--- config.mk ---
export PLATFORM = asap7
export DESIGN_NAME = usb_rx_crc16_ctrl
export DESIGN_NICKNAME = d
export VERILOG_FILES = /design/src/rtl/usb_rx_crc16_ctrl.sv
export SDC_FILE = /design/constraint.sdc
export NUM_CORES = 1
export LEC_CHECK = 0
export ABC_CLOCK_PERIOD_IN_PS = 400
export BUFFER_PORTS_ARGS = -buffer_cell BUFx2_ASAP7_75t_R
export CORE_ASPECT_RATIO = 2
export CORE_UTILIZATION = 40
export CORNER = BC
export DETAILED_ROUTE_END_ITERATION = 8
export PLACE_DENSITY = 0.63
export SYNTH_ARGS = -nofsm -noshare
export SYNTH_HDL_FRONTEND = slang
export SYNTH_SLANG_ARGS = --single-unit
--- constraint.sdc ---
# times in ps, capacitances in fF
create_clock -name clk -period 400 [get_ports clk]
set_input_delay 40 -clock clk [delete_from_list [all_inputs] [get_ports clk]]
set_output_delay 40 -clock clk [all_outputs]
set_load 0.5 [all_outputs]
--- src/rtl/usb_rx_crc16_ctrl.sv ---
// USB receive-path sequencer for the 16-bit serial CRC checker on DATA packets.
// Optional packet statistics counters are built when CRC_RX_STATS_EN is defined.
//
// state   | meaning
// --------+-------------------------------------------------------------
// IDLE    | no packet in progress; bits and eop ignored
// CLEAR   | one-cycle checker clear, length and len_err reset
// SHIFT   | non-stuffed bits forwarded to the checker and counted
// WAIT    | waiting out the checker pipeline before sampling crc_value
// VERDICT | one-cycle crc_ok or crc_err pulse
module usb_rx_crc16_ctrl #(
   parameter int          MAX_BITS  = 8232,
   parameter int          CHECK_LAT = 1,
   parameter logic [15:0] RESIDUAL  = 16'h800D
) (
   input  logic        clk,
   input  logic        n_rst,
   input  logic        sop,
   input  logic        rx_bit_valid,
   input  logic        rx_bit,
   input  logic        bit_stuff_st,
   input  logic        eop,
   input  logic [15:0] crc_value,
   output logic        crc_clear,
   output logic        crc_shift_enable,
   output logic        crc_serial_in,
   output logic        crc_eop,
   output logic        crc_ok,
   output logic        crc_err,
   output logic        len_err,
   output logic [13:0] bit_count,
   output logic        busy,
   output logic [7:0]  good_pkts,
   output logic [7:0]  bad_pkts
);

   typedef enum logic [2:0] {
      S_IDLE,
      S_CLEAR,
      S_SHIFT,
      S_WAIT,
      S_VERDICT
   } state_t;

   localparam logic [13:0] MAX_CNT = 14'(MAX_BITS);
   localparam logic [7:0]  LAT_CNT = 8'(CHECK_LAT);

   state_t      state;
   state_t      state_nxt;
   logic [13:0] bit_count_q;
   logic        len_err_q;
   logic [7:0]  wait_cnt;

   logic accept;
   logic saturated;
   logic verdict_pass;
   logic length_bad;
   logic count_clr;
   logic count_inc;
   logic len_set;
   logic wait_load;
   logic wait_dec;

   assign accept       = rx_bit_valid & ~bit_stuff_st;
   assign saturated    = (bit_count_q == MAX_CNT);
   assign length_bad   = (bit_count_q < 14'd16) || (bit_count_q[2:0] != 3'd0);
   assign verdict_pass = (crc_value == RESIDUAL) && !length_bad && !len_err_q;

   always_ff @(posedge clk or negedge n_rst) begin
      if (!n_rst) begin
         state <= S_IDLE;
      end else begin
         state <= state_nxt;
      end
   end

   always_comb begin
      state_nxt        = state;
      crc_clear        = 1'b0;
      crc_shift_enable = 1'b0;
      crc_serial_in    = 1'b0;
      crc_eop          = 1'b0;
      crc_ok           = 1'b0;
      crc_err          = 1'b0;
      count_clr        = 1'b0;
      count_inc        = 1'b0;
      len_set          = 1'b0;
      wait_load        = 1'b0;
      wait_dec         = 1'b0;

      case (state)
         S_IDLE: begin
            if (sop) begin
               state_nxt = S_CLEAR;
            end
         end

         S_CLEAR: begin
            crc_clear = 1'b1;
            count_clr = 1'b1;
            state_nxt = S_SHIFT;
         end

         S_SHIFT: begin
            crc_serial_in = rx_bit;
            // A new sop abandons the packet outright, so nothing else this cycle counts.
            if (sop) begin
               state_nxt = S_CLEAR;
            end else begin
               if (accept) begin
                  if (saturated) begin
                     len_set = 1'b1;
                  end else begin
                     crc_shift_enable = 1'b1;
                     count_inc        = 1'b1;
                  end
               end
               if (eop) begin
                  crc_eop = 1'b1;
                  if (CHECK_LAT == 0) begin
                     state_nxt = S_VERDICT;
                  end else begin
                     wait_load = 1'b1;
                     state_nxt = S_WAIT;
                  end
               end
            end
         end

         S_WAIT: begin
            wait_dec = 1'b1;
            if (sop) begin
               state_nxt = S_CLEAR;
            end else if (wait_cnt <= 8'd1) begin
               state_nxt = S_VERDICT;
            end
         end

         S_VERDICT: begin
            crc_ok    = verdict_pass;
            crc_err   = ~verdict_pass;
            len_set   = length_bad;
            state_nxt = sop ? S_CLEAR : S_IDLE;
         end

         default: begin
            state_nxt = S_IDLE;
         end
      endcase
   end

   always_ff @(posedge clk or negedge n_rst) begin
      if (!n_rst) begin
         bit_count_q <= 14'd0;
         len_err_q   <= 1'b0;
         wait_cnt    <= 8'd0;
      end else begin
         if (count_clr) begin
            bit_count_q <= 14'd0;
         end else if (count_inc) begin
            bit_count_q <= bit_count_q + 14'd1;
         end

         if (count_clr) begin
            len_err_q <= 1'b0;
         end else if (len_set) begin
            len_err_q <= 1'b1;
         end

         if (wait_load) begin
            wait_cnt <= LAT_CNT;
         end else if (wait_dec && (wait_cnt != 8'd0)) begin
            wait_cnt <= wait_cnt - 8'd1;
         end
      end
   end

   assign bit_count = bit_count_q;
   assign len_err   = len_err_q;
   assign busy      = (state != S_IDLE);

`ifdef CRC_RX_STATS_EN
   logic [7:0] good_q;
   logic [7:0] bad_q;

   always_ff @(posedge clk or negedge n_rst) begin
      if (!n_rst) begin
         good_q <= 8'd0;
         bad_q  <= 8'd0;
      end else begin
         if (crc_ok && (good_q != 8'hFF)) begin
            good_q <= good_q + 8'd1;
         end
         if (crc_err && (bad_q != 8'hFF)) begin
            bad_q <= bad_q + 8'd1;
         end
      end
   end

   assign good_pkts = good_q;
   assign bad_pkts  = bad_q;
`else
   assign good_pkts = 8'h00;
   assign bad_pkts  = 8'h00;
`endif

endmodule
--- asap7_excerpts/config.mk ---
# Excerpt of asap7/config.mk
# The design's config.mk overrides what is set with ?=.
export DONT_USE_CELLS          = *x1p*_ASAP7* *xp*_ASAP7*
export DONT_USE_CELLS          += SDF* ICG*
export PLACE_DENSITY ?= 0.60
export MIN_ROUTING_LAYER       ?= M2
export MIN_CLK_ROUTING_LAYER   ?= M4
export MAX_ROUTING_LAYER       ?= M7
--- asap7_excerpts/tech.lef ---
# Excerpt of asap7/lef/asap7_tech_1x_201209.lef
LAYER M1
  TYPE ROUTING ;
  DIRECTION VERTICAL ;
  PITCH 0.036 ;
  WIDTH 0.018 ;
END M1
LAYER M2
  TYPE ROUTING ;
  DIRECTION HORIZONTAL ;
  WIDTH 0.018 ;
  PITCH 0.045 0.036 ;
END M2
LAYER M3
  TYPE ROUTING ;
  DIRECTION VERTICAL ;
  PITCH 0.036 ;
  WIDTH 0.018 ;
END M3
LAYER M4
  TYPE ROUTING ;
  DIRECTION HORIZONTAL ;
  PITCH 0.048 ;
  WIDTH 0.024 ;
END M4
LAYER M5
  TYPE ROUTING ;
  DIRECTION VERTICAL ;
  PITCH 0.048 ;
  WIDTH 0.024 ;
END M5
LAYER M6
  TYPE ROUTING ;
  DIRECTION HORIZONTAL ;
  PITCH 0.064 ;
  WIDTH 0.032 ;
END M6
LAYER M7
  TYPE ROUTING ;
  DIRECTION VERTICAL ;
  PITCH 0.064 ;
  WIDTH 0.032 ;
  TYPE ROUTING ;
  DIRECTION VERTICAL ;
END M7
# Excerpt of asap7/lef/asap7sc7p5t_28_R_1x_220121a.lef
SITE asap7sc7p5t
  CLASS CORE ;
  SIZE 0.054 BY 0.270 ;
END asap7sc7p5t
--- asap7_excerpts/setRC.tcl ---
# Excerpt of asap7/setRC.tcl
# Resistance in kohm and capacitance in fF, per um of wire. Final timing uses extracted values instead.
set_layer_rc -layer M2 -resistance 4.62311E-02 -capacitance 1.84542E-01
set_layer_rc -layer M3 -resistance 3.63251E-02 -capacitance 1.53955E-01
set_layer_rc -layer M4 -resistance 2.03083E-02 -capacitance 1.89434E-01
set_layer_rc -layer M5 -resistance 1.93005E-02 -capacitance 1.71593E-01
set_layer_rc -layer M6 -resistance 1.18619E-02 -capacitance 1.76146E-01
set_layer_rc -layer M7 -resistance 1.25311E-02 -capacitance 1.47030E-01
set_wire_rc -signal -resistance 3.23151E-02 -capacitance 1.73323E-01
set_wire_rc -clock -resistance 5.13971E-02 -capacitance 1.44549E-01
--- asap7_excerpts/cells.lib ---
/* An excerpt, not the whole library; the values are those that the flow read. Cells: for some kinds
   of gate, the type with the most instances after synthesis (run 1). Some cells of the worst setup
   path after layout (run 1) are included. Some of that path's arcs have their delay table, in full.
   The other tables are samples, cut to their first index points. All files have the units and
   conditions of the first. Everything else is left out. */
/* asap7/lib/NLDM/asap7sc7p5t_INVBUF_RVT_FF_nldm_220122.lib.gz */
library (asap7sc7p5t_INVBUF_RVT_FF_nldm_211120) {
  delay_model : table_lookup;
  capacitive_load_unit (1,ff);
  leakage_power_unit : "1pW";
  time_unit : "1ps";
  voltage_unit : "1V";
  nom_temperature : 0;
  nom_voltage : 0.77;
  operating_conditions (PVT_0P77V_0C) {
    process : 1;
    temperature : 0;
    voltage : 0.77;
  }
  lu_table_template (delay_template_7x7_x1) {
    variable_1 : input_net_transition;
    variable_2 : total_output_net_capacitance;
  }
  cell (BUFx2_ASAP7_75t_R) {
    area : 0.0729;
    leakage_power () {
      value : 86.9786;
    }
    pin (Y) {
      direction : output;
      function : "A";
      max_capacitance : 92.16;
      timing () {
        related_pin : "A";
        timing_sense : positive_unate;
        timing_type : combinational;
        cell_fall (delay_template_7x7_x1) {
          index_1 ("5, 10, 20, 40, 80, 160, 320");
          index_2 ("1.44, 2.88, 5.76, 11.52, 23.04, 46.08, 92.16");
          values ( \
            "13.3951, 15.6055, 19.421, 26.363, 39.8217, 66.6058, 120.096", \
            "15.033, 17.2451, 21.0313, 27.9712, 41.4448, 68.2199, 121.71", \
            "18.1586, 20.3794, 24.1683, 31.066, 44.5322, 71.325, 124.821", \
            "22.9131, 25.2633, 29.1814, 36.1697, 49.6531, 76.4239, 129.922", \
            "29.5341, 32.0679, 36.0939, 43.2757, 56.7233, 83.4518, 136.725", \
            "38.7051, 41.5085, 45.8997, 53.2235, 66.7106, 93.3994, 146.873", \
            "51.8613, 55.0698, 59.9474, 67.7138, 81.4166, 108.192, 161.789" \
          );
        }
      }
    }
    pin (A) {
      direction : input;
      capacitance : 0.577042;
    }
  }
  cell (INVx1_ASAP7_75t_R) {
    area : 0.04374;
    leakage_power () {
      value : 32.6162;
    }
    pin (Y) {
      direction : output;
      function : "!A";
      max_capacitance : 46.08;
    }
    pin (A) {
      direction : input;
      capacitance : 0.683716;
    }
  }
}
/* asap7/lib/NLDM/asap7sc7p5t_SIMPLE_RVT_FF_nldm_211120.lib.gz */
library (asap7sc7p5t_SIMPLE_RVT_FF_nldm_250407) {
  lu_table_template (delay_template_7x7) {
    variable_1 : input_net_transition;
    variable_2 : total_output_net_capacitance;
  }
  cell (AND3x1_ASAP7_75t_R) {
    area : 0.08748;
    cell_leakage_power : 64.4823;
    leakage_power () {
      value : 64.4823;
    }
    pin (Y) {
      direction : output;
      function : "(A * B * C)";
      max_capacitance : 46.08;
    }
    pin (A) {
      direction : input;
      capacitance : 0.653322;
    }
    pin (B) {
      direction : input;
      capacitance : 0.612447;
    }
    pin (C) {
      direction : input;
      capacitance : 0.645417;
    }
  }
  cell (AND4x1_ASAP7_75t_R) {
    area : 0.10206;
    pin (Y) {
      direction : output;
      function : "(A * B * C * D)";
      max_capacitance : 46.08;
      timing () {
        related_pin : "C";
        timing_sense : positive_unate;
        timing_type : combinational;
        cell_fall (delay_template_7x7) {
          index_1 ("5, 10, 20, 40, 80, 160, 320");
          index_2 ("0.72, 1.44, 2.88, 5.76, 11.52, 23.04, 46.08");
          values ( \
            "11.5467, 13.4994, 17.0254, 23.7901, 37.1451, 63.7872, 117.007", \
            "13.2282, 15.187, 18.7223, 25.4877, 38.8496, 65.4955, 118.718", \
            "16.1292, 18.114, 21.6733, 28.4533, 41.8214, 68.4542, 121.647", \
            "20.1537, 22.2116, 25.8396, 32.6803, 46.0816, 72.7236, 125.953", \
            "25.5857, 27.7904, 31.5001, 38.3532, 51.7649, 78.452, 131.662", \
            "32.793, 35.2449, 39.1874, 46.1142, 59.4887, 86.1596, 139.462", \
            "42.475, 45.3423, 49.6971, 56.8679, 70.3069, 97.0774, 150.309" \
          );
        }
      }
    }
    pin (A) {
      direction : input;
      capacitance : 0.65759;
    }
    pin (B) {
      direction : input;
      capacitance : 0.613859;
    }
    pin (C) {
      direction : input;
      capacitance : 0.612111;
    }
    pin (D) {
      direction : input;
      capacitance : 0.630056;
    }
  }
}
/* asap7/lib/NLDM/asap7sc7p5t_SEQ_RVT_FF_nldm_220123.lib */
library (asap7sc7p5t_SEQ_RVT_FF_nldm_220123) {
  lu_table_template (delay_template_7x7) {
    variable_1 : input_net_transition;
    variable_2 : total_output_net_capacitance;
  }
  power_lut_template (passive_power_template_7x1) {
    variable_1 : input_transition_time;
  }
  cell (DFFASRHQNx1_ASAP7_75t_R) {
    area : 0.37908;
    leakage_power () {
      value : 190.671;
    }
    pin (QN) {
      direction : output;
      function : "IQN";
      max_capacitance : 46.08;
      timing () {
        related_pin : "CLK";
        timing_sense : non_unate;
        timing_type : rising_edge;
        cell_fall (delay_template_7x7) {
          index_1 ("5, 10, 20, 40, 80, 160, 320");
          index_2 ("0.72, 1.44, 2.88, 5.76, 11.52, 23.04, 46.08");
          values ( \
            "36.5224, 40.4407, 46.7566, 56.3899, 71.9257, 99.6584, 153.253", \
            "38.0546, 41.9779, 48.2945, 57.9249, 73.4601, 101.169, 154.744", \
            "40.8568, 44.7739, 51.0991, 60.73, 76.2625, 103.966, 157.508", \
            "45.0069, 48.9207, 55.2367, 64.8754, 80.4174, 108.155, 161.747", \
            "50.5199, 54.4289, 60.7485, 70.3828, 85.9414, 113.695, 167.257", \
            "57.7569, 61.6462, 67.9493, 77.5765, 93.1119, 120.851, 174.49", \
            "66.8251, 70.6945, 76.9778, 86.5942, 102.135, 129.85, 183.41" \
          );
        }
      }
    }
    pin (CLK) {
      direction : input;
      capacitance : 0.503152;
      internal_power () {
        when : "(!D * !RESETN * !SETN * !QN)";
        rise_power (passive_power_template_7x1) {
          index_1 ("5, 10, 20");
          values ( \
            "0.3345, 0.32966, 0.324972" \
          );
        }
      }
    }
    pin (D) {
      direction : input;
      capacitance : 0.623429;
    }
    pin (RESETN) {
      direction : input;
      capacitance : 0.802909;
    }
    pin (SETN) {
      direction : input;
      capacitance : 1.16446;
    }
    ff (IQN,IQNN) {
      clear : "!SETN";
      clocked_on : "CLK";
      next_state : "!D";
      preset : "!RESETN";
    }
  }
}
Cells and area after synthesis (run 1), for the excerpt's cell types
{ "synth_cells_by_type": {"columns": ["lib_cell", "count", "area_um2"], "rows": [
  ["INVx1", 27, 1.181],
  ["DFFASRHQNx1", 26, 9.856],
  ["BUFx2", 19, 1.385],
  ["AND3x1", 13, 1.137],
  ["AND4x1", 7, 0.714],
  ["other types (28)", 92, 9.783],
  ["all cells", 184, 24.057]
]} }

Worst setup path after layout (run 1), arc by arc
Loads are pin plus wire capacitance. Wire resistance can move a delay away from a plain table lookup.
{ "layout_launch": {"kind": "register to output", "launch_clock_arrival_ps": 41.5} }
{ "layout_arcs": {"columns": ["lib_cell", "pins", "edge_in_out", "wire_delay_in_ps", "input_slew_ps", "fanout", "load_fF", "arc_delay_ps", "t_out_ps"], "rows": [
  ["DFFASRHQNx1", "CLK to QN", "rise to fall", 0.0, 23.1, 7, 6.73, 63.8, 105.2],
  ["AND4x1", "B to Y", "fall to fall", 0.5, 46.6, 2, 1.66, 22.4, 128.2],
  ["AND4x1", "C to Y", "fall to fall", 0.2, 11.6, 1, 0.89, 14.1, 142.5],
  ["OR4x1", "D to Y", "fall to fall", 0.1, 7.9, 2, 1.97, 30.4, 173.0],
  ["OR5x1", "A to Y", "fall to fall", 0.4, 16.9, 2, 1.88, 32.2, 205.6],
  ["AND2x2", "B to Y", "fall to fall", 0.1, 18.0, 1, 0.69, 17.0, 222.7],
  ["BUFx2", "A to Y", "fall to fall", 0.1, 5.5, 1, 0.68, 12.4, 235.1]
]} }
{ "layout_capture": {"arrival_ps": 235.2, "t_required_ps": 360.0, "setup_slack_ps": 124.8} }

==> results_dict.tcl, run 1 <==
set metrics [dict create \
    status "completed" \
    die_w_um 7.48 \
    core_sq_um 58.9 \
    route.layer.m2.wl_um 145 \
    yosys_warnings 1 \
    switching_share_pct 40.4 \
    cts_tree "done" \
    fp.dieH_um 13.0 \
    cts.repair.resized 0 \
    synth_cell_types 33 \
    min_period_ps 275 \
    hpwl_um 408 \
    hold_buffers 0 \
    p_comb_share_pct 45.4 \
    die-area_sq_um 97.0 \
    maxCapViolCount 0 \
    grt_pass1_wl_um 799 \
    synth-seq-cells 26 \
    ys.flop_type "DFFASRHQNx1" \
    finalHoldViolCount 0 \
    crit_arrival_ps 235 \
    preCtsSetupSlack_ps 173 \
    via_count 1791 \
    hold_class "input port to asynchronous set/reset pin" \
    pwr-share-seq_pct 39.7 \
    vdd_drop_max_mv 3.54 \
    fin_crit_sh_pct 68.8 \
    start_util_pct 40.8 \
    synthCells 184 \
    antennaDiodeCount 0 \
    max_freq_mhz 3630 \
    gr-total-overflow 0 \
    layout-drive-gt1-share_pct 30.9 \
    dr.pass1.iters 2 \
    cts_buffer_depth 2 \
    rsz0062_at_grt "false" \
    syn_area_sq_um 24.1 \
    dpl_cell_area_sq_um 29.6 \
    slew_violations 0 \
    startpoint_type "flip-flop" \
    p_sw_mw 0.126 \
    ioPinCount 61 \
    cts_buffers 3 \
    port_buffers 44 \
    grt_max_degree 27 \
    first_global_vias 1844 \
    syn2layout_area_growth_pct 24.4 \
    fin_hold_ws_ps 7.38 \
    cts_root_buffer "BUFx4" \
    fill_cells 366 \
    cp_max_fo 7 \
    clock_skew_ps 4.13 \
    wl_per_cell_um 1.50 \
    final_util_pct 50.8 \
    wirelength_um 494 \
    fin_area_sq_um 29.9 \
    p_leak_nw 13.6 \
    std_cell_rows 40 \
    post-route-drc-count 0 \
    slew_headroom_pct 73.2 \
    ys_seq_area_share_pct 41.0 \
    clk_pin_slew_ps 23 \
    worstSetupEndpointType "primary output" \
    clock-sinks 26 \
    top_layer "M5" \
    setup_viol 0 \
    grt.total_usage_pct 6.33 \
    final_net_count 274 \
    timing.final.ws_setup_ps 125 \
    fin_tns_setup_ps 0 \
    p_clk_share_pct 14.9 \
    cp.required_ps 360 \
    gp_congestion 0.505 \
    cts_setup_buffers 0 \
    power.density_nw_per_um2 10500 \
    via_per_inst 5.44 \
    intPower_mw 0.186 \
    drt_iter0_markers 24 \
    wl_m3_um 282 \
    worst_slew_pin_slew_ps 85.8 \
    ant_nets 0 \
    clk_latency_ps 42 \
    syn_area_per_cell_sq_um 0.131 \
    wl_m4_um 35 \
    synth-async-reset-ratio_pct 100 \
    worstSetupPathType "flip-flop to primary output" \
    htree_levels 1 \
]
-- worst max-delay path, cell delays in order, from the launching register on --
cell and delay [ps]:
DFFASRHQNx1 64, AND4x1 22, AND4x1 14, OR4x1 30, OR5x1 32, AND2x2 17
BUFx2 12
-- Yosys cell counts (3+ instances only) --
| library cell | instances | area (sq um) |
|---|---|---|
| AO21x1 | 4 | 0.350 |
| OA21x2 | 5 | 0.510 |
| OR5x1 | 4 | 0.467 |
| DFFASRHQNx1 | 26 | 9.86 |
| AOI21x1 | 4 | 0.467 |
| OR4x1 | 7 | 0.714 |
| OR4x2 | 3 | 0.350 |
| NOR2x1 | 8 | 0.700 |
| NAND2x1 | 6 | 0.525 |
| AND3x1 | 13 | 1.14 |
| OR3x1 | 8 | 0.700 |
| OAI21x1 | 8 | 0.933 |
| OR2x2 | 3 | 0.262 |
| AND2x2 | 10 | 0.875 |
| AND4x1 | 7 | 0.714 |
| BUFx2 | 19 | 1.39 |
| XNOR2x2 | 5 | 0.802 |
| INVx1 | 27 | 1.18 |
-- metal layers --
metal  track usage (%)  vias to the layer above
M5                3.10                        0
M3                15.5                      105
M1                   -                      693
M2                10.4                      958
M7                   0                        -
M4                1.42                       35
M6                   0                        0
-- power by group through the flow --
stage,clock (mW),combinational (mW),sequential [mW]
after detailed placement,0,0.142,0.126
after CTS,0.0481,0.143,0.124
after global routing,0.0495,0.150,0.126
after floorplan,0,0.135,0.115
after global placement,0,0.142,0.126
final,0.0465,0.142,0.124
-- area by class of cell --
cell class              count  area [sq um]  share of cell area, %
clock buffers               3         0.306                   1.02
well taps                  80          2.33                   7.80
inverters                  28          1.24                   4.14
flip-flops and latches     26          9.86                   32.9
tie cells                  42          1.84                   6.14
repair buffers             44          3.21                   10.7
multi-input cells         106          11.1                   37.2
-- cell families after synthesis --
group                  after synthesis  share of synthesized area (%)
AND/OR/NAND/NOR                     73                           29.2
other                                2                          0.364
flip-flops                          26                           41.0
AO/OA/AOI/OAI                       27                           13.0
buffers and inverters               50                           12.4
XOR/XNOR                             6                           4.06
-- state kept, by name (all words and copies together), names as in the netlist --
| signal | count |
|---|---|
| wait_cnt | 8 |
| len_err | 1 |
| bit_count | 14 |
| state | 3 |
-- final timing paths --
check / startpoint / end / slack, ps / depth (start not counted)
worst max-delay path: bit_count[6] / crc_err / 125 / 6
worst min-delay path: n_rst / bit_count[8] / 7 / 1
worst max register to register: bit_count[6] / bit_count[12] / 180 / 5
worst min register to register: wait_cnt[7] / wait_cnt[7] / 40 / 1
max in group asynchronous: n_rst / state[1] / 372 / 1
min in group clk: sop / state[2] / 22 / 3
-- metrics by stage --
| stage | total power [mW] | instances |
|---|---|---|
| final | 0.313 | 329 |
| after global placement | 0.269 | 326 |
| after CTS | 0.315 | 329 |
| after detailed placement | 0.269 | 326 |
| after global routing | 0.326 | 329 |
| after floorplan | 0.250 | 224 |
-- cells in the final DEF (no fill, tap or decap), types with 2 or more instances in the layout --
cell type / Yosys / final
BUFx4: 0 / 3
TIEHIx1: 1 / 26
OR5x1: 4 / 4
NAND2x1: 6 / 6
AND3x1: 13 / 13
DFFASRHQNx1: 26 / 26
AO21x1: 4 / 4
NOR3x1: 2 / 2
OR4x1: 7 / 7
AND2x2: 10 / 10
OA21x2: 5 / 5
INVx1: 27 / 27
OR4x2: 3 / 3
TIELOx1: 1 / 16
AOI21x1: 4 / 4
NOR2x1: 8 / 8
OA211x2: 2 / 2
OR2x2: 3 / 3
XNOR2x2: 5 / 5
OAI21x1: 8 / 8
AND4x1: 7 / 7
OR3x1: 8 / 8
BUFx2: 19 / 44
Power figures use the tool's default switching activity.
==> inputs of run 2 (changes only) <==
--- a/config.mk
+++ b/config.mk
@@ -5,7 +5,8 @@
 export SDC_FILE = /design/constraint.sdc
 export NUM_CORES = 1
 export LEC_CHECK = 0
-export ABC_CLOCK_PERIOD_IN_PS = 400
+export ABC_AREA = 1
+export ABC_CLOCK_PERIOD_IN_PS = 240
 export BUFFER_PORTS_ARGS = -buffer_cell BUFx2_ASAP7_75t_R
 export CORE_ASPECT_RATIO = 2
 export CORE_UTILIZATION = 40
==> constraint.sdc (replaced) <==
# times in ps, capacitances in fF
create_clock -name clk -period 240 [get_ports clk]
set_input_delay 24 -clock clk [delete_from_list [all_inputs] [get_ports clk]]
set_output_delay 24 -clock clk [all_outputs]
set_load 0.5 [all_outputs]
==> results_dict.tcl, run 2 <==
set metrics [dict create \
    antennaDiodeCount 0 \
    critPathSlowestCell "DFFASRHQNx1" \
    drt_iter0_markers 29 \
    largest_reg_flops 14 \
    path_cells "NAND2x2 > NOR2x2 > NAND3x2 > AOI21x1 > BUFx6f > BUFx2" \
    cp.required_ps 216 \
    cts_buffers 3 \
    path_delay_family "flip-flops" \
    layout-drive-gt1-share_pct 28.3 \
    clk_pin_slew_ps 20 \
    cp-startpoint "state[2]" \
    p_leak_nw 19.8 \
    fin_hold_ws_ps 4.71 \
    layout_common_cells "BUFx2 (45), INVx1 (37), NAND2x1 (37)" \
    maxCapViolCount 0 \
    hpwl_um 538 \
    gr-total-overflow 0 \
    slew_violations 0 \
    dr.pass1.iters 2 \
    r2r_start "state[2]" \
    vdd_drop_max_mv 3.44 \
    worst_slew_pin_slew_ps 90.0 \
    slew_headroom_pct 71.9 \
    grt_pass1_wl_um 1020 \
    final_net_count 356 \
    synthCells 257 \
    clock-sinks 26 \
    worstSetupPathType "flip-flop to primary output" \
    fin_crit_sh_pct 97.1 \
    setup_viol 0 \
    port_buffers 44 \
    ant_nets 0 \
    htree_levels 1 \
    min_period_ps 233 \
    yosys_warnings 1 \
    die-area_sq_um 121 \
    yosys.area.top_type_share_pct 31.1 \
    syn_area_sq_um 31.7 \
    synth_common_cells "INVx1 (37), NAND2x1 (37), DFFASRHQNx1 (26), OAI21x1 (26), NOR2x1 (20)" \
    final_common_cell "BUFx2" \
    die_w_um 8.29 \
    synth-seq-cells 26 \
    hold_class "input port to asynchronous set/reset pin" \
    cts_root_buffer "BUFx4" \
    core_sq_um 77.8 \
    first_global_vias 2300 \
    fp.dieH_um 14.6 \
    gp_congestion 0.528 \
    ys.flop_type "DFFASRHQNx1" \
    p_total_mw 0.711 \
    via_per_inst 5.28 \
    max_stage_delay_ps 62 \
    post-route-drc-count 0 \
    synth.area.top_cells "DFFASRHQNx1 (31%), NAND2x1 (10%), OAI21x1 (9.6%), NOR2x1 (5.5%), INVx1 (5.1%)" \
    cp_num_buf_inv 2 \
    syn2layout_area_growth_pct 21.8 \
    cp_max_fo 7 \
    start_util_pct 40.7 \
    startpoint_type "flip-flop" \
    clock_skew_ps 2.14 \
    wirelength_um 634 \
    finalHoldViolCount 0 \
    worstSetupEndpointType "primary output" \
    power.density_nw_per_um2 18400 \
    synth_area_leader_cell "DFFASRHQNx1" \
    wl_per_cell_um 1.50 \
    synth_cell_types 33 \
    grt.total_usage_pct 6.77 \
    ys_seq_area_share_pct 31.1 \
    synth-async-reset-ratio_pct 100 \
    clk_latency_ps 41 \
    grt_max_degree 27 \
    cts_tree "done" \
    ioPinCount 61 \
    via_count 2239 \
    std_cell_rows 46 \
    cts_buffer_depth 2 \
    crit_arrival_ps 209 \
    status "completed" \
    max_freq_mhz 4290 \
    syn_area_per_cell_sq_um 0.123 \
]
[run 2: layout make-up]
cell class	count	area [sq um]
fillers	488	39.2
multi-input cells	163	17.6
flip-flops and latches	26	9.86
repair buffers	53	4.04
well taps	92	2.68
inverters	44	2.10
tie cells	42	1.84
clock buffers	4	0.481
[run 2: worst paths after layout]
check,to,slack (ps),cells past startpoint
max reg2reg,bit_count[13],32,7
max,crc_shift_enable,7,6
min,state[1],5,2
max in group asynchronous,bit_count[11],216,2
min reg2reg,wait_cnt[7],39,1
min in group clk,state[2],10,3
[run 2: metrics by stage]
stage / utilization [%] / setup TNS, ps / instance area [sq um] / setup WS [ps] / std cells
final: 49.6 / 0 / 38.6 / 6.94 / 424
after global routing: 49.6 / -0.551 / 38.6 / -0.551 / 424
after CTS: 49.0 / 0 / 38.1 / 0.158 / 419
after detailed placement: 48.3 / 0 / 37.6 / 35.3 / 414
after global placement: 48.3 / 0 / 37.6 / 37.6 / 414
after floorplan: - / 0 / 33.4 / 50.2 / 297
[run 2: where the power goes]
group	internal (mW)	total (mW)	switching (mW)
sequential	0.157	0.197	0.0400
clock	0.0490	0.100	0.0512
combinational	0.162	0.414	0.251
[run 2: logic make-up (layout without fill, tap and decap cells)]
family / after synthesis / after routing / share of synthesized area (%)
DFF: 26 / 26 / 31.1
buffers and inverters: 66 / 101 / 13.1
and+or+nand+nor: 107 / 107 / 35.1
other: 2 / 42 / 0.276
AOI/OAI and AO/OA: 51 / 51 / 18.0
xor gates and xnor gates: 5 / 5 / 2.53
[run 2: timing repair]
item                                   4_1_cts  5_1_grt
setup endpoints to repair                    0        2
setup buffers                                0        5
hold buffers                                 1        0
endpoints found under the hold margin       26        0
gates resized for setup                      0        1
[run 2: per-layer routing]
metal | routed length, um | vias to the layer above | GRT usage (%)
M7 | 0 | - | 0
M6 | 0 | 0 | 0
M5 | 49 | 0 | 3.55
M4 | 45 | 42 | 1.98
M3 | 362 | 99 | 16.2
M2 | 177 | 1197 | 10.7
M1 | - | 901 | -
==> inputs of run 3 (changes only) <==
--- a/config.mk
+++ b/config.mk
@@ -12,6 +12,7 @@
 export CORE_UTILIZATION = 40
 export CORNER = BC
 export DETAILED_ROUTE_END_ITERATION = 8
+export MAX_ROUTING_LAYER = M5
 export PLACE_DENSITY = 0.63
 export SYNTH_ARGS = -nofsm -noshare
 export SYNTH_HDL_FRONTEND = slang
==> results_dict.tcl, run 3 (synthesized netlist as in run 2, its figures left out) <==
set metrics [dict create \
    route.layer.m2.wl_um 179 \
    fin_area_sq_um 38.4 \
    path_cells "NAND2x2 > NOR2x2 > NAND3x2 > AOI21x1 > BUFx6f > BUFx2" \
    first_global_vias 2285 \
    cts_buffers 3 \
    final_net_count 354 \
    critPathSlowestCell "DFFASRHQNx1" \
    worstSetupPathDepth 6 \
    gr-total-overflow 0 \
    die-area_sq_um 121 \
    rr_worst_depth 7 \
    start_util_pct 40.7 \
    grt.total_usage_pct 8.84 \
    die_w_um 8.29 \
    max_stage_delay_ps 63 \
    worstSetupEndpointType "primary output" \
    layout_common_cells "BUFx2 (45), INVx1 (37), NAND2x1 (37)" \
    htree_levels 1 \
    p_clk_share_pct 14.4 \
    slew_headroom_pct 71.5 \
    worst_slew_pin_slew_ps 91.3 \
    hold_class "input port to asynchronous set/reset pin" \
    cp_max_fo 7 \
    vdd_drop_max_mv 3.59 \
    finalHoldViolCount 0 \
    setup_viol 0 \
    grt_max_degree 27 \
    cts_root_buffer "BUFx4" \
    wirelength_um 637 \
    clk_latency_ps 42 \
    drt_iter0_markers 25 \
    wl_per_cell_um 1.51 \
    via_per_inst 5.27 \
    antennaDiodeCount 0 \
    p_comb_share_pct 57.6 \
    cts_buffer_depth 2 \
    max_freq_mhz 4260 \
    gp_congestion 0.562 \
    p_total_mw 0.705 \
    path_delay_family "flip-flops" \
    clock_skew_ps 2.89 \
    cts_tree "done" \
    clk_pin_slew_ps 20 \
    grt_pass1_wl_um 1020 \
    worstSetupPathType "flip-flop to primary output" \
    fp.dieH_um 14.6 \
    startpoint_type "flip-flop" \
    min_period_ps 235 \
    power.density_nw_per_um2 18400 \
    wl_m3_um 365 \
    pwr-share-seq_pct 28.0 \
    status "completed" \
    rsz0062_at_grt "true" \
    core_sq_um 77.8 \
    largest_reg_flops 14 \
    p_sw_mw 0.343 \
    p_leak_nw 19.6 \
    hpwl_um 534 \
    maxCapViolCount 0 \
    ant_nets 0 \
    layout-drive-gt1-share_pct 27.9 \
    clock-sinks 26 \
    wl_m4_um 38 \
    port_buffers 44 \
    crit_arrival_ps 211 \
    via_count 2224 \
    fin_hold_ws_ps 3.40 \
    fin_crit_sh_pct 97.7 \
    fill_cells 487 \
    cp.required_ps 216 \
    ioPinCount 61 \
    std_cell_rows 46 \
    post-route-drc-count 0 \
    slew_violations 0 \
    cp_num_buf_inv 2 \
    switching_share_pct 48.7 \
    dr.pass1.iters 2 \
    intPower_mw 0.362 \
    syn2layout_area_growth_pct 21.3 \
    final_common_cell "BUFx2" \
    dpl_cell_area_sq_um 37.6 \
]
-- run 3: cell count changes in the layout (fill, tap and decap cells not counted) --
| cell | delta |
|---|---|
| BUFx3 | -2 |
-- run 3: worst paths after layout --
check | start | endpoint | slack, ps
min in group clk | sop | state[2] | 10
max in group asynchronous | n_rst | bit_count[10] | 217
min | n_rst | state[1] | 3
max reg2reg | state[2] | bit_count[10] | 30
min reg2reg | wait_cnt[7] | wait_cnt[7] | 38
max | state[2] | crc_shift_enable | 5
-- run 3: timing repair --
action                                  in CTS  in global routing
gates resized for setup                      0                  1
hold buffers                                 1                  0
setup buffers                                0                  3
endpoints found under the hold margin       26                  0
endpoints found under the setup margin       0                  2
-- run 3: cell type report --
type / instances / area (sq um) / area share, %
tap: 92 / 2.68 / 6.98
timing repair buffer: 51 / 3.86 / 10.1
tie: 42 / 1.84 / 4.78
clock buffer: 4 / 0.481 / 1.25
inverter: 44 / 2.10 / 5.46
multi-input combinational: 163 / 17.6 / 45.8
sequential: 26 / 9.86 / 25.6
-- run 3: worst reg2reg max path, delay by kind of cell (launching register included) --
kind / cells / stage delay [ps]
compound gates: 2 / 23
flops: 1 / 63
simple gates: 5 / 112
-- run 3: per-layer routing --
layer / vias up / part of all wire, % / GRT usage (%)
M1: 897 / - / -
M2: 1189 / 28 / 10.6
M3: 98 / 57 / 16.2
M4: 40 / 6.0 / 1.95
M5: 0 / 8.3 / 3.80
M6: 0 / 0 / -
M7: - / 0 / -
-- run 3: power by group through the flow --
stage | Combinational [mW] | Clock (mW) | Sequential (mW)
global route | 0.427 | 0.106 | 0.201
floorplan | 0.382 | 0 | 0.196
detailed placement | 0.402 | 0 | 0.202
CTS | 0.403 | 0.103 | 0.198
finish | 0.406 | 0.102 | 0.198
global placement | 0.400 | 0 | 0.201
-- run 3: through the flow --
| step | cells | setup WS [ps] | utilization [%] | setup TNS (ps) |
|---|---|---|---|---|
| floorplan | 297 | 50.2 | - | 0 |
| global placement | 414 | 37.3 | 48.3 | 0 |
| detailed placement | 414 | 34.8 | 48.3 | 0 |
| CTS | 419 | 0.732 | 49.0 | 0 |
| global route | 422 | -2.58 | 49.4 | -2.58 |
| finish | 422 | 5.50 | 49.4 | 0 |
